==> src/rtl/uart_tx_frame_module.sv <==
// uart_tx_frame_module: UART transmit framer (start, LSB-first data, optional parity, stop)
// stepped by one-cycle Baudclk pulses from an external baud-rate generator.
module uart_tx_frame_module #(
  parameter int DATA_BITS = 8,
  parameter int STOP_BITS = 1
) (
  input  logic                 CLK,
  input  logic                 RSTn,
  input  logic                 Tx_Req,
  input  logic [DATA_BITS-1:0] Tx_Data,
  input  logic [1:0]           Check,
  input  logic                 Baudclk,
  output logic                 Baud_En,
  output logic                 Txd,
  output logic                 Busy,
  output logic                 Done
);
  typedef enum logic [2:0] {IDLE, START, DATA, PARITY, STOP} state_t;
  state_t r_state, w_state;
  logic [DATA_BITS-1:0] r_shift, w_shift;
  logic [2:0] r_bcnt, w_bcnt;
  logic r_scnt, w_scnt;
  logic r_par_en, w_par_en, r_par, w_par;
  logic r_txd, w_txd, r_baud_en, w_baud_en, r_busy, w_busy, r_done, w_done;
  logic w_last_data, w_last_stop;
  assign w_last_data = r_bcnt == 3'(DATA_BITS - 1);
  assign w_last_stop = r_scnt == 1'(STOP_BITS - 1);
  assign Txd = r_txd;
  assign Baud_En = r_baud_en;
  assign Busy = r_busy;
  assign Done = r_done;
  always_ff @(posedge CLK or negedge RSTn) begin
    if (!RSTn) begin
      r_state <= IDLE;
      r_shift <= '0;
      r_bcnt <= '0;
      r_scnt <= 1'b0;
      r_par_en <= 1'b0;
      r_par <= 1'b0;
      r_txd <= 1'b1;
      r_baud_en <= 1'b0;
      r_busy <= 1'b0;
      r_done <= 1'b0;
    end else begin
      r_state <= w_state;
      r_shift <= w_shift;
      r_bcnt <= w_bcnt;
      r_scnt <= w_scnt;
      r_par_en <= w_par_en;
      r_par <= w_par;
      r_txd <= w_txd;
      r_baud_en <= w_baud_en;
      r_busy <= w_busy;
      r_done <= w_done;
    end
  end
  // Parity is resolved at acceptance so later Tx_Data/Check changes cannot reach the frame.
  always_comb begin
    w_state = r_state;
    w_shift = r_shift;
    w_bcnt = r_bcnt;
    w_scnt = r_scnt;
    w_par_en = r_par_en;
    w_par = r_par;
    w_txd = r_txd;
    w_baud_en = r_baud_en;
    w_busy = r_busy;
    w_done = 1'b0;
    case (r_state)
      IDLE: if (Tx_Req) begin
        w_state = START;
        w_shift = Tx_Data;
        w_par_en = Check[0] ^ Check[1];
        w_par = Check[0] ? ~^Tx_Data : ^Tx_Data;
        w_txd = 1'b0;
        w_baud_en = 1'b1;
        w_busy = 1'b1;
      end
      START: if (Baudclk) begin
        w_state = DATA;
        w_txd = r_shift[0];
      end
      DATA: if (Baudclk) begin
        w_shift = r_shift >> 1;
        w_bcnt = w_last_data ? 3'd0 : r_bcnt + 3'd1;
        w_state = w_last_data ? (r_par_en ? PARITY : STOP) : DATA;
        w_txd = w_last_data ? (r_par_en ? r_par : 1'b1) : r_shift[1];
      end
      PARITY: if (Baudclk) begin
        w_state = STOP;
        w_txd = 1'b1;
      end
      STOP: if (Baudclk) begin
        w_scnt = w_last_stop ? 1'b0 : r_scnt + 1'b1;
        if (w_last_stop) begin
          w_state = IDLE;
          w_baud_en = 1'b0;
          w_busy = 1'b0;
          w_done = 1'b1;
        end
      end
      default: w_state = IDLE;
    endcase
  end
endmodule

==> config.mk <==
export PLATFORM = asap7
export DESIGN_NAME = uart_tx_frame_module
export DESIGN_NICKNAME = d
export VERILOG_FILES = /design/src/rtl/uart_tx_frame_module.sv
export SDC_FILE = /design/constraint.sdc
export NUM_CORES = 1
export LEC_CHECK = 0
export BUFFER_PORTS_ARGS = -buffer_cell BUFx2_ASAP7_75t_R
export CAP_MARGIN = 30
export CORE_UTILIZATION = 55
export CORNER = BC
export CTS_CLUSTER_DIAMETER = 5
export DETAILED_ROUTE_END_ITERATION = 8
export PLACE_DENSITY = 0.83
export SETUP_SLACK_MARGIN = 40.0
export SYNTH_ARGS = -nofsm -noshare
export SYNTH_HDL_FRONTEND = slang
export SYNTH_SLANG_ARGS = --single-unit
export TNS_END_PERCENT = 100
==> constraint.sdc <==
# times in ps, capacitances in fF
create_clock -name CLK -period 245 [get_ports CLK]
set_input_delay 49 -clock CLK [delete_from_list [all_inputs] [get_ports CLK]]
set_output_delay 49 -clock CLK [all_outputs]
set_load 2 [all_outputs]
==> results_dict.tcl, run 1 <==
set metrics [dict create \
    status "finished, final reports clean" \
    synth_area_sq_um 17.0 \
    synth_top_area_cell "DFFASRHQNx1" \
    io_pins 18 \
    endpoint "r_shift[6]" \
    synth_top_flop_cell "DFFASRHQNx1" \
    ir_worst_vdd_mv 15.7 \
    finalSetupViolCount 0 \
    switchingPower_w 0.000242 \
    fin_util_pct 66.6 \
    hp-class "primary input to async pin" \
    clk_path_buf_depth 2 \
    post-cts-setup-buffers 0 \
    crit_type "flop to flop" \
    multi_input_area_sq_um 8.38 \
    final_common_cell "BUFx2" \
    wl_m3_um 149 \
    synth_seq_cells 19 \
    clk_pin_slew_ps 24 \
    grt_usage_pct 6.05 \
    hold_viol 0 \
    wl_m2_um 89 \
    setup_tns_ps 0 \
    avgSynthCellArea_sq_um 0.156 \
    ant_nets 0 \
    grt_max_degree 20 \
    finalWirelength_um 266 \
    fin_crit_sh_pct 78.3 \
    final.setup_skew_ps 2.42 \
    portBuffers 17 \
    vias_per_cell 5.81 \
    vias 1058 \
    cts_htree_levels 1 \
    synthArstFlopShare_pct 100 \
    critPathMaxFanout 10 \
    cts_buffers 3 \
    maxSlewHeadroom_pct 76.8 \
    ys_types 30 \
    top_layer "M5" \
    remaining_drc_errors 0 \
    worstPathArrival_ps 213 \
    die-height_um 7.56 \
    grt_pass1_wl_um 453 \
    cp-end-kind "flop" \
    final_layout_size_suffix_gt1_share_pct 35.9 \
    place_inst 178 \
    synth_warnings 1 \
    dp_hpwl_um 217 \
    cts-root-buf "BUFx2" \
    grt_pass1_vias 1026 \
    first_iter_violations 37 \
    seqPwrFrac_pct 41.4 \
    rsz0062_at_grt "no" \
    timing.fmax_mhz 5210 \
    wl_per_cell_um 1.46 \
    worstReg2RegEnd "r_shift[6]" \
    mostFrequentLayoutCells "20 x BUFx2, 19 x DFFASRHQNx1, 19 x TIEHIx1" \
    syn_inst 109 \
    seqCellArea_sq_um 7.20 \
    postCtsHoldBufs 0 \
    cts_sinks 19 \
    clk_latency_ps 34 \
    worstPathRequired_ps 266 \
    synth_area_leaders "DFFASRHQNx1 42%, AOI21x1 6.2%, OA211x2 5.5%" \
    critical_path.startpoint_type "flop" \
    syn_to_final_growth_pct 16.6 \
    final_nets 157 \
    slew_violations 0 \
    firstDrtPassIters 2 \
    dieArea_sq_um 57.1 \
    antenna_cells 0 \
    die_w_um 7.56 \
    core-area_sq_um 29.7 \
    reg2reg_slack_ps 53 \
    netlist.area_leader.share_pct 42.4 \
    r2r_start "r_state[1]" \
    seq_area_frac_synth_pct 42.4 \
    drv_cap 0 \
    fill_cells 153 \
    start_util_pct 57.1 \
    p_int_w 0.000389 \
    netSwitchingFraction_pct 38.3 \
    worstMarginPinSlew_ps 74.3 \
    m4_length_um 21 \
    fin_crit_ps 192 \
    cts_tree "done" \
    rows 20 \
    clockPowerShare_pct 12.9 \
    overflow 0 \
    place_congestion 0.461 \
    p_comb_share_pct 45.7 \
    reg2reg_depth 5 \
    cts_resized 0 \
    final_cells 182 \
    power.density_nw_per_um2 31900 \
    power.leakage_nw 10.1 \
    crit_path_start "r_state[1]" \
]
## layer usage
layer / vias up / global-route usage (%)
M1: 408 / -
M2: 585 / 12.0
M3: 58 / 13.2
M4: 7 / 1.94
M5: 0 / 2.13
M6: 0 / 0
M7: - / 0
## cell families (layout without fill, tap and decap cells)
group,after synthesis,after routing,synth area share (%)
and+or+nand+nor,31,31,19.1
AOI/OAI and AO/OA,29,29,18.8
DFF,19,19,42.4
buffers and inverters,17,32,7.98
xor gates and xnor gates,12,12,11.5
other,1,19,0.258
## final cells by class
| class | count | share of cell area [%] |
|---|---|---|
| timing repair buffer | 18 | 6.70 |
| inverter | 10 | 2.21 |
| tie | 19 | 4.20 |
| clock buffer | 4 | 2.28 |
| tap | 40 | 5.89 |
| multi-input combinational | 72 | 42.3 |
| sequential | 19 | 36.4 |
## stage by stage
step	worst slack [ps]	area [sq um]	hold slack, ps	power (W)
2_1_floorplan	71.0	17.8	23.2	0.000548
3_3_place_gp	59.4	19.3	38.1	0.000546
3_5_place_dp	57.6	19.3	38.3	0.000553
4_1_cts	52.9	19.8	20.2	0.000633
5_1_grt	47.3	19.8	19.3	0.000651
6_report	53.2	19.8	20.4	0.000631
## flip-flops by register name, indices dropped and copies added, names as in the netlist
name,cells
r_state,3
r_par_en,1
Done,1
r_shift,8
Busy,1
r_par,1
r_bcnt,3
Txd,1
## synth_stat cells, types with 2 or more instances
cell type     n
AND2x2        2
AND3x1        3
AND4x1        2
AO21x1        6
AO22x1        2
AOI21x1       9
BUFx2         3
BUFx6f        3
DFFASRHQNx1  19
INVx1        10
NAND2x1       9
NOR2x1        3
OA211x2       8
OA21x2        2
OR2x2         2
OR3x1         3
XNOR2x1       2
XNOR2x2       5
XOR2x2        5
## worst max-delay path, cell delays in order (launching register included)
cell         delay, ps
DFFASRHQNx1         68
AND2x2              27
AO21x2              23
AND3x2              20
OA211x2             30
AOI21x1             10
## power groups by stage
stage	Sequential (W)	Clock, W	Combinational (W)
global route	0.000265	0.0000852	0.000301
finish	0.000261	0.0000812	0.000288
detailed placement	0.000265	0	0.000288
global placement	0.000263	0	0.000283
floorplan	0.000241	0	0.000307
CTS	0.000261	0.0000821	0.000290
## worst min-delay path by stage
stage,from,end
6_report,RSTn,r_bcnt[1]
5_1_grt,RSTn,r_bcnt[2]
4_1_cts,RSTn,r_bcnt[1]
3_5_place_dp,Busy,Busy
3_3_place_gp,r_shift[2],r_shift[2]
2_1_floorplan,RSTn,Txd
Power figures use the tool's default switching activity.
==> run 2, diff against run 1 <==
Settings changed: CORE_UTILIZATION 55 to 51, PLACE_DENSITY 0.83 to 0.81.
Clock period 245 ps to 175 ps, I/O delays scaled along.
==> results_dict.tcl, run 2 (synthesis gave the netlist of run 1 again) <==
set metrics [dict create \
    die-height_um 7.77 \
    fill_cells 161 \
    cts_htree_levels 1 \
    grt_pass1_wl_um 469 \
    crit_type "flop to flop" \
    start_util_pct 52.3 \
    first_iter_violations 27 \
    remaining_drc_errors 0 \
    grt_usage_pct 6.29 \
    r2r_start "r_state[1]" \
    power.density_nw_per_um2 44700 \
    grt_use_m4_pct 2.24 \
    slew_violations 0 \
    wl_per_cell_um 1.39 \
    io_pins 18 \
    status "finished, final reports clean" \
    finalSetupViolCount 0 \
    setup_tns_ps 0 \
    antenna_cells 0 \
    final.setup_skew_ps 2.58 \
    top_regs "r_shift x8, r_bcnt x3, r_state x3" \
    vias_per_cell 5.78 \
    cp-end-kind "flop" \
    ant_nets 0 \
    drv_cap 0 \
    grt_busiest_layer "M3" \
    power.leakage_nw 12.3 \
    overflow 0 \
    hp-class "primary input to async pin" \
    cts_sinks 19 \
    clk_latency_ps 34 \
    ir_worst_vdd_mv 19.5 \
    dp_hpwl_um 217 \
    syn_to_final_growth_pct 27.3 \
    cts_buffers 3 \
    use_m3_pct 13.1 \
    largest_reg_flops 8 \
    worstPathRequired_ps 197 \
    cts_tree "done" \
    worstPathArrival_ps 191 \
    critical_path.startpoint_type "flop" \
    portBuffers 17 \
    worstMarginPinSlew_ps 64.0 \
    cts-root-buf "BUFx2" \
    hold_viol 0 \
    vias 1151 \
    dieArea_sq_um 60.4 \
    place_congestion 0.485 \
    fin_crit_ps 169 \
    fin_crit_sh_pct 96.6 \
    critPathMaxFanout 7 \
    grt_pass1_vias 1067 \
    crit_path_start "r_state[1]" \
    final_nets 172 \
    finalWorstSetupSlack_ps 6.03 \
    firstDrtPassIters 2 \
    die_w_um 7.77 \
    timing.fmax_mhz 5920 \
    top_register "r_shift" \
    grt_max_degree 20 \
    rows 21 \
    mostFrequentLayoutCells "19 x DFFASRHQNx1, 19 x TIEHIx1, 17 x BUFx2" \
    maxSlewHeadroom_pct 80.0 \
    grtUsagem2_pct 12.9 \
    final_layout_size_suffix_gt1_share_pct 45.2 \
    clk_pin_slew_ps 24 \
    place_ws_ps 4.52 \
    rsz0062_at_grt "yes" \
    clk_path_buf_depth 2 \
    finalWirelength_um 277 \
    core-area_sq_um 32.5 \
    postCtsHoldBufs 0 \
]
## run 2: cell types whose count changed in the layout (fill, tap and decap cells not counted), sizes merged
cell / delta
BUF: +15
## run 2: repair_timing
action,in CTS,in global routing
gates resized for setup,8,5
setup endpoints to repair,21,23
setup buffers,10,1
pin swaps,12,4
## run 2: critical path, cell delays in order (launching register included)
cell and delay, ps:
DFFASRHQNx1 59, AND2x4 21, AO21x2 20, AND3x4 20, OA211x2 27, AOI21x1 9
## run 2: final timing paths
| path | to | cells after the start | slack [ps] |
|---|---|---|---|
| setup / recovery | r_shift[2] | 5 | 6 |
| hold / removal | r_state[2] | 1 | 5 |
| setup reg to reg | r_shift[2] | 5 | 6 |
| hold reg to reg | r_shift[0] | 1 | 40 |
| max in group asynchronous | Txd | 1 | 140 |
| min in group CLK | r_shift[7] | 2 | 12 |
## run 2: final cells by class
type	count	area (sq um)	share of cell area [%]
Multi-Input combinational cell	72	8.68	40.1
Sequential cell	19	7.20	33.3
Timing Repair Buffer	33	2.93	13.6
Tap cell	42	1.22	5.66
Tie cell	19	0.831	3.84
Inverter	10	0.467	2.16
Clock buffer	4	0.292	1.35
## run 2: power breakdown
group          internal (W)  switching (W)
Sequential         0.000275      0.0000733
Combinational      0.000296       0.000242
Clock             0.0000306      0.0000505
## run 2: routing by layer
layer | vias to the layer above | routed length (um)
M6 | 0 | 0
M5 | 0 | 7
M4 | 9 | 28
M7 | - | 0
M3 | 71 | 144
M2 | 633 | 97
M1 | 438 | -
## run 2: metrics by stage
step	instances	power, W	cell area (sq um)	hold slack (ps)	util [%]
after floorplan	127	0.000770	17.8	9.21	-
after global placement	184	0.000795	19.9	37.8	61.3
after detailed placement	184	0.000805	19.9	38.7	61.3
after CTS	198	0.000947	21.3	6.08	65.7
after global routing	199	0.00100	21.6	3.82	66.6
final	199	0.000967	21.6	4.50	66.6
==> run 3, diff against run 2 <==
==> constraint.sdc (replaced) <==
# times in ps, capacitances in fF
create_clock -name CLK -period 175 [get_ports CLK]
set_input_delay 8.75 -clock CLK [delete_from_list [all_inputs] [get_ports CLK]]
set_output_delay 8.75 -clock CLK [all_outputs]
set_load 2 [all_outputs]
==> results_dict.tcl, run 3 (synthesis gave the netlist of run 1 again) <==
set metrics [dict create \
    clk_latency_ps 33 \
    finalInstanceArea_sq_um 21.8 \
    power.leakage_nw 12.2 \
    critical_path.startpoint_type "flop" \
    io_pins 18 \
    critPathMaxFanout 5 \
    final.setup_skew_ps 2.72 \
    overflow 0 \
    final_nets 177 \
    antenna_cells 0 \
    clk_pin_slew_ps 23 \
    rsz0062_at_grt "yes" \
    maxSlewHeadroom_pct 79.8 \
    grt_pass1_vias 1114 \
    top_regs "r_shift x8, r_bcnt x3, r_state x3" \
    cts-root-buf "BUFx2" \
    first_iter_violations 35 \
    reg2reg_slack_ps 8 \
    cts_buffers 3 \
    dp_hpwl_um 229 \
    hold_viol 0 \
    grt_max_degree 20 \
    ir_worst_vdd_mv 19.7 \
    cts_sinks 19 \
    fin_crit_ps 167 \
    slowest_delay_ps 56 \
    cp_cell_sequence "BUFx3 > OR3x4 > OR3x1 > XOR2x2" \
    cts_htree_levels 1 \
    critPathSlowestCell "DFFASRHQNx1" \
    remaining_drc_errors 0 \
    place_congestion 0.470 \
    r2r_start "r_state[1]" \
    worstPathArrival_ps 190 \
    mostFrequentLayoutCells "26 x BUFx2, 19 x DFFASRHQNx1, 19 x TIEHIx1" \
    start_util_pct 52.3 \
    reg2reg_depth 4 \
    vias 1140 \
    grt_usage_pct 6.49 \
    portBuffers 17 \
    place_area_sq_um 19.9 \
    power_w 0.000970 \
    syn_to_final_growth_pct 28.5 \
    ant_nets 0 \
    hp-class "primary input to async pin" \
    worstReg2RegEnd "r_bcnt[2]" \
    final_common_cell "BUFx2" \
    cts_tree "done" \
    largest_reg_flops 8 \
    finalWorstSetupSlack_ps 7.75 \
    power.density_nw_per_um2 44500 \
    fin_crit_sh_pct 95.6 \
    slew_violations 0 \
    worstMarginPinSlew_ps 64.6 \
    fill_cells 185 \
    die-height_um 7.77 \
    timing.fmax_mhz 5980 \
    worstPathRequired_ps 198 \
    crit_path_start "r_state[1]" \
    dieArea_sq_um 60.4 \
    vias_per_cell 5.59 \
    rows 21 \
    cp-end-kind "flop" \
    multi_input_area_sq_um 8.56 \
    finalWirelength_um 289 \
    firstDrtPassIters 2 \
    seqCellArea_sq_um 7.20 \
    status "finished, final reports clean" \
    core-area_sq_um 32.5 \
    grt_pass1_wl_um 485 \
    final_layout_size_suffix_gt1_share_pct 46.9 \
    wl_per_cell_um 1.42 \
    die_w_um 7.77 \
    drv_cap 0 \
    crit_type "flop to flop" \
    place_ws_ps -2.34 \
    endpoint "r_bcnt[2]" \
    finalSetupViolCount 0 \
    clk_path_buf_depth 2 \
    top_register "r_shift" \
]
-- run 3: changes by cell type in the layout (fill, tap and decap cells not counted), sizes merged --
cell,previous run,this run
BUF,37,42
-- run 3: repair_timing --
| action | 4_1_cts | 5_1_grt |
|---|---|---|
| gates resized for setup | 7 | 6 |
| cloned | 0 | 0 |
| endpoints found under the hold margin | 21 | 0 |
| setup buffers | 9 | 2 |
| hold buffers | 5 | 0 |
| setup endpoints to repair | 18 | 19 |
| pin swaps | 6 | 6 |
-- run 3: worst min-delay path by stage --
stage,endpoint,slack [ps],cells after the start
6_report,Done,3,3
2_1_floorplan,Txd,-17,0
5_1_grt,Done,1,3
3_3_place_gp,Done,18,1
4_1_cts,r_par_en,3,4
3_5_place_dp,Done,18,1
-- run 3: stage by stage --
stage / instances / hold slack, ps / setup TNS, ps / util, %
final: 204 / 2.71 / 0 / 67.3
after global routing: 204 / 1.03 / 0 / 67.3
after CTS: 202 / 2.56 / 0 / 66.3
after detailed placement: 184 / 18.2 / -11.8 / 61.2
after global placement: 184 / 17.9 / 0 / 61.2
after floorplan: 127 / -17.0 / 0 / -
-- run 3: final cells by class --
cell class	instances	area share, %
tie cells	19	3.81
clock buffers	4	1.34
well taps	42	5.61
multi-input cells	72	39.2
inverters	10	2.20
repair buffers	38	14.8
flip-flops and latches	19	33.0
-- run 3: routing by layer --
metal / routed length, um / GRT usage (%) / vias up
M3: 155 / 14.1 / 56
M4: 27 / 2.45 / 8
M6: 0 / 0 / 0
M2: 100 / 13.0 / 629
M5: 7 / 2.03 / 0
M7: 0 / 0 / -
M1: - / - / 447
-- run 3: where the power goes --
group          switching (W)  internal [W]  total (W)
sequential         0.0000714      0.000275   0.000347
clock              0.0000495     0.0000306  0.0000801
combinational       0.000244      0.000300   0.000543
-- run 3: worst max-delay path: cells and delay by family, from the launching register on --
| kind | cells | cell delay, ps |
|---|---|---|
| xor+xnor | 1 | 24 |
| buf+inv | 1 | 21 |
| flops | 1 | 56 |
| simple gates | 2 | 54 |
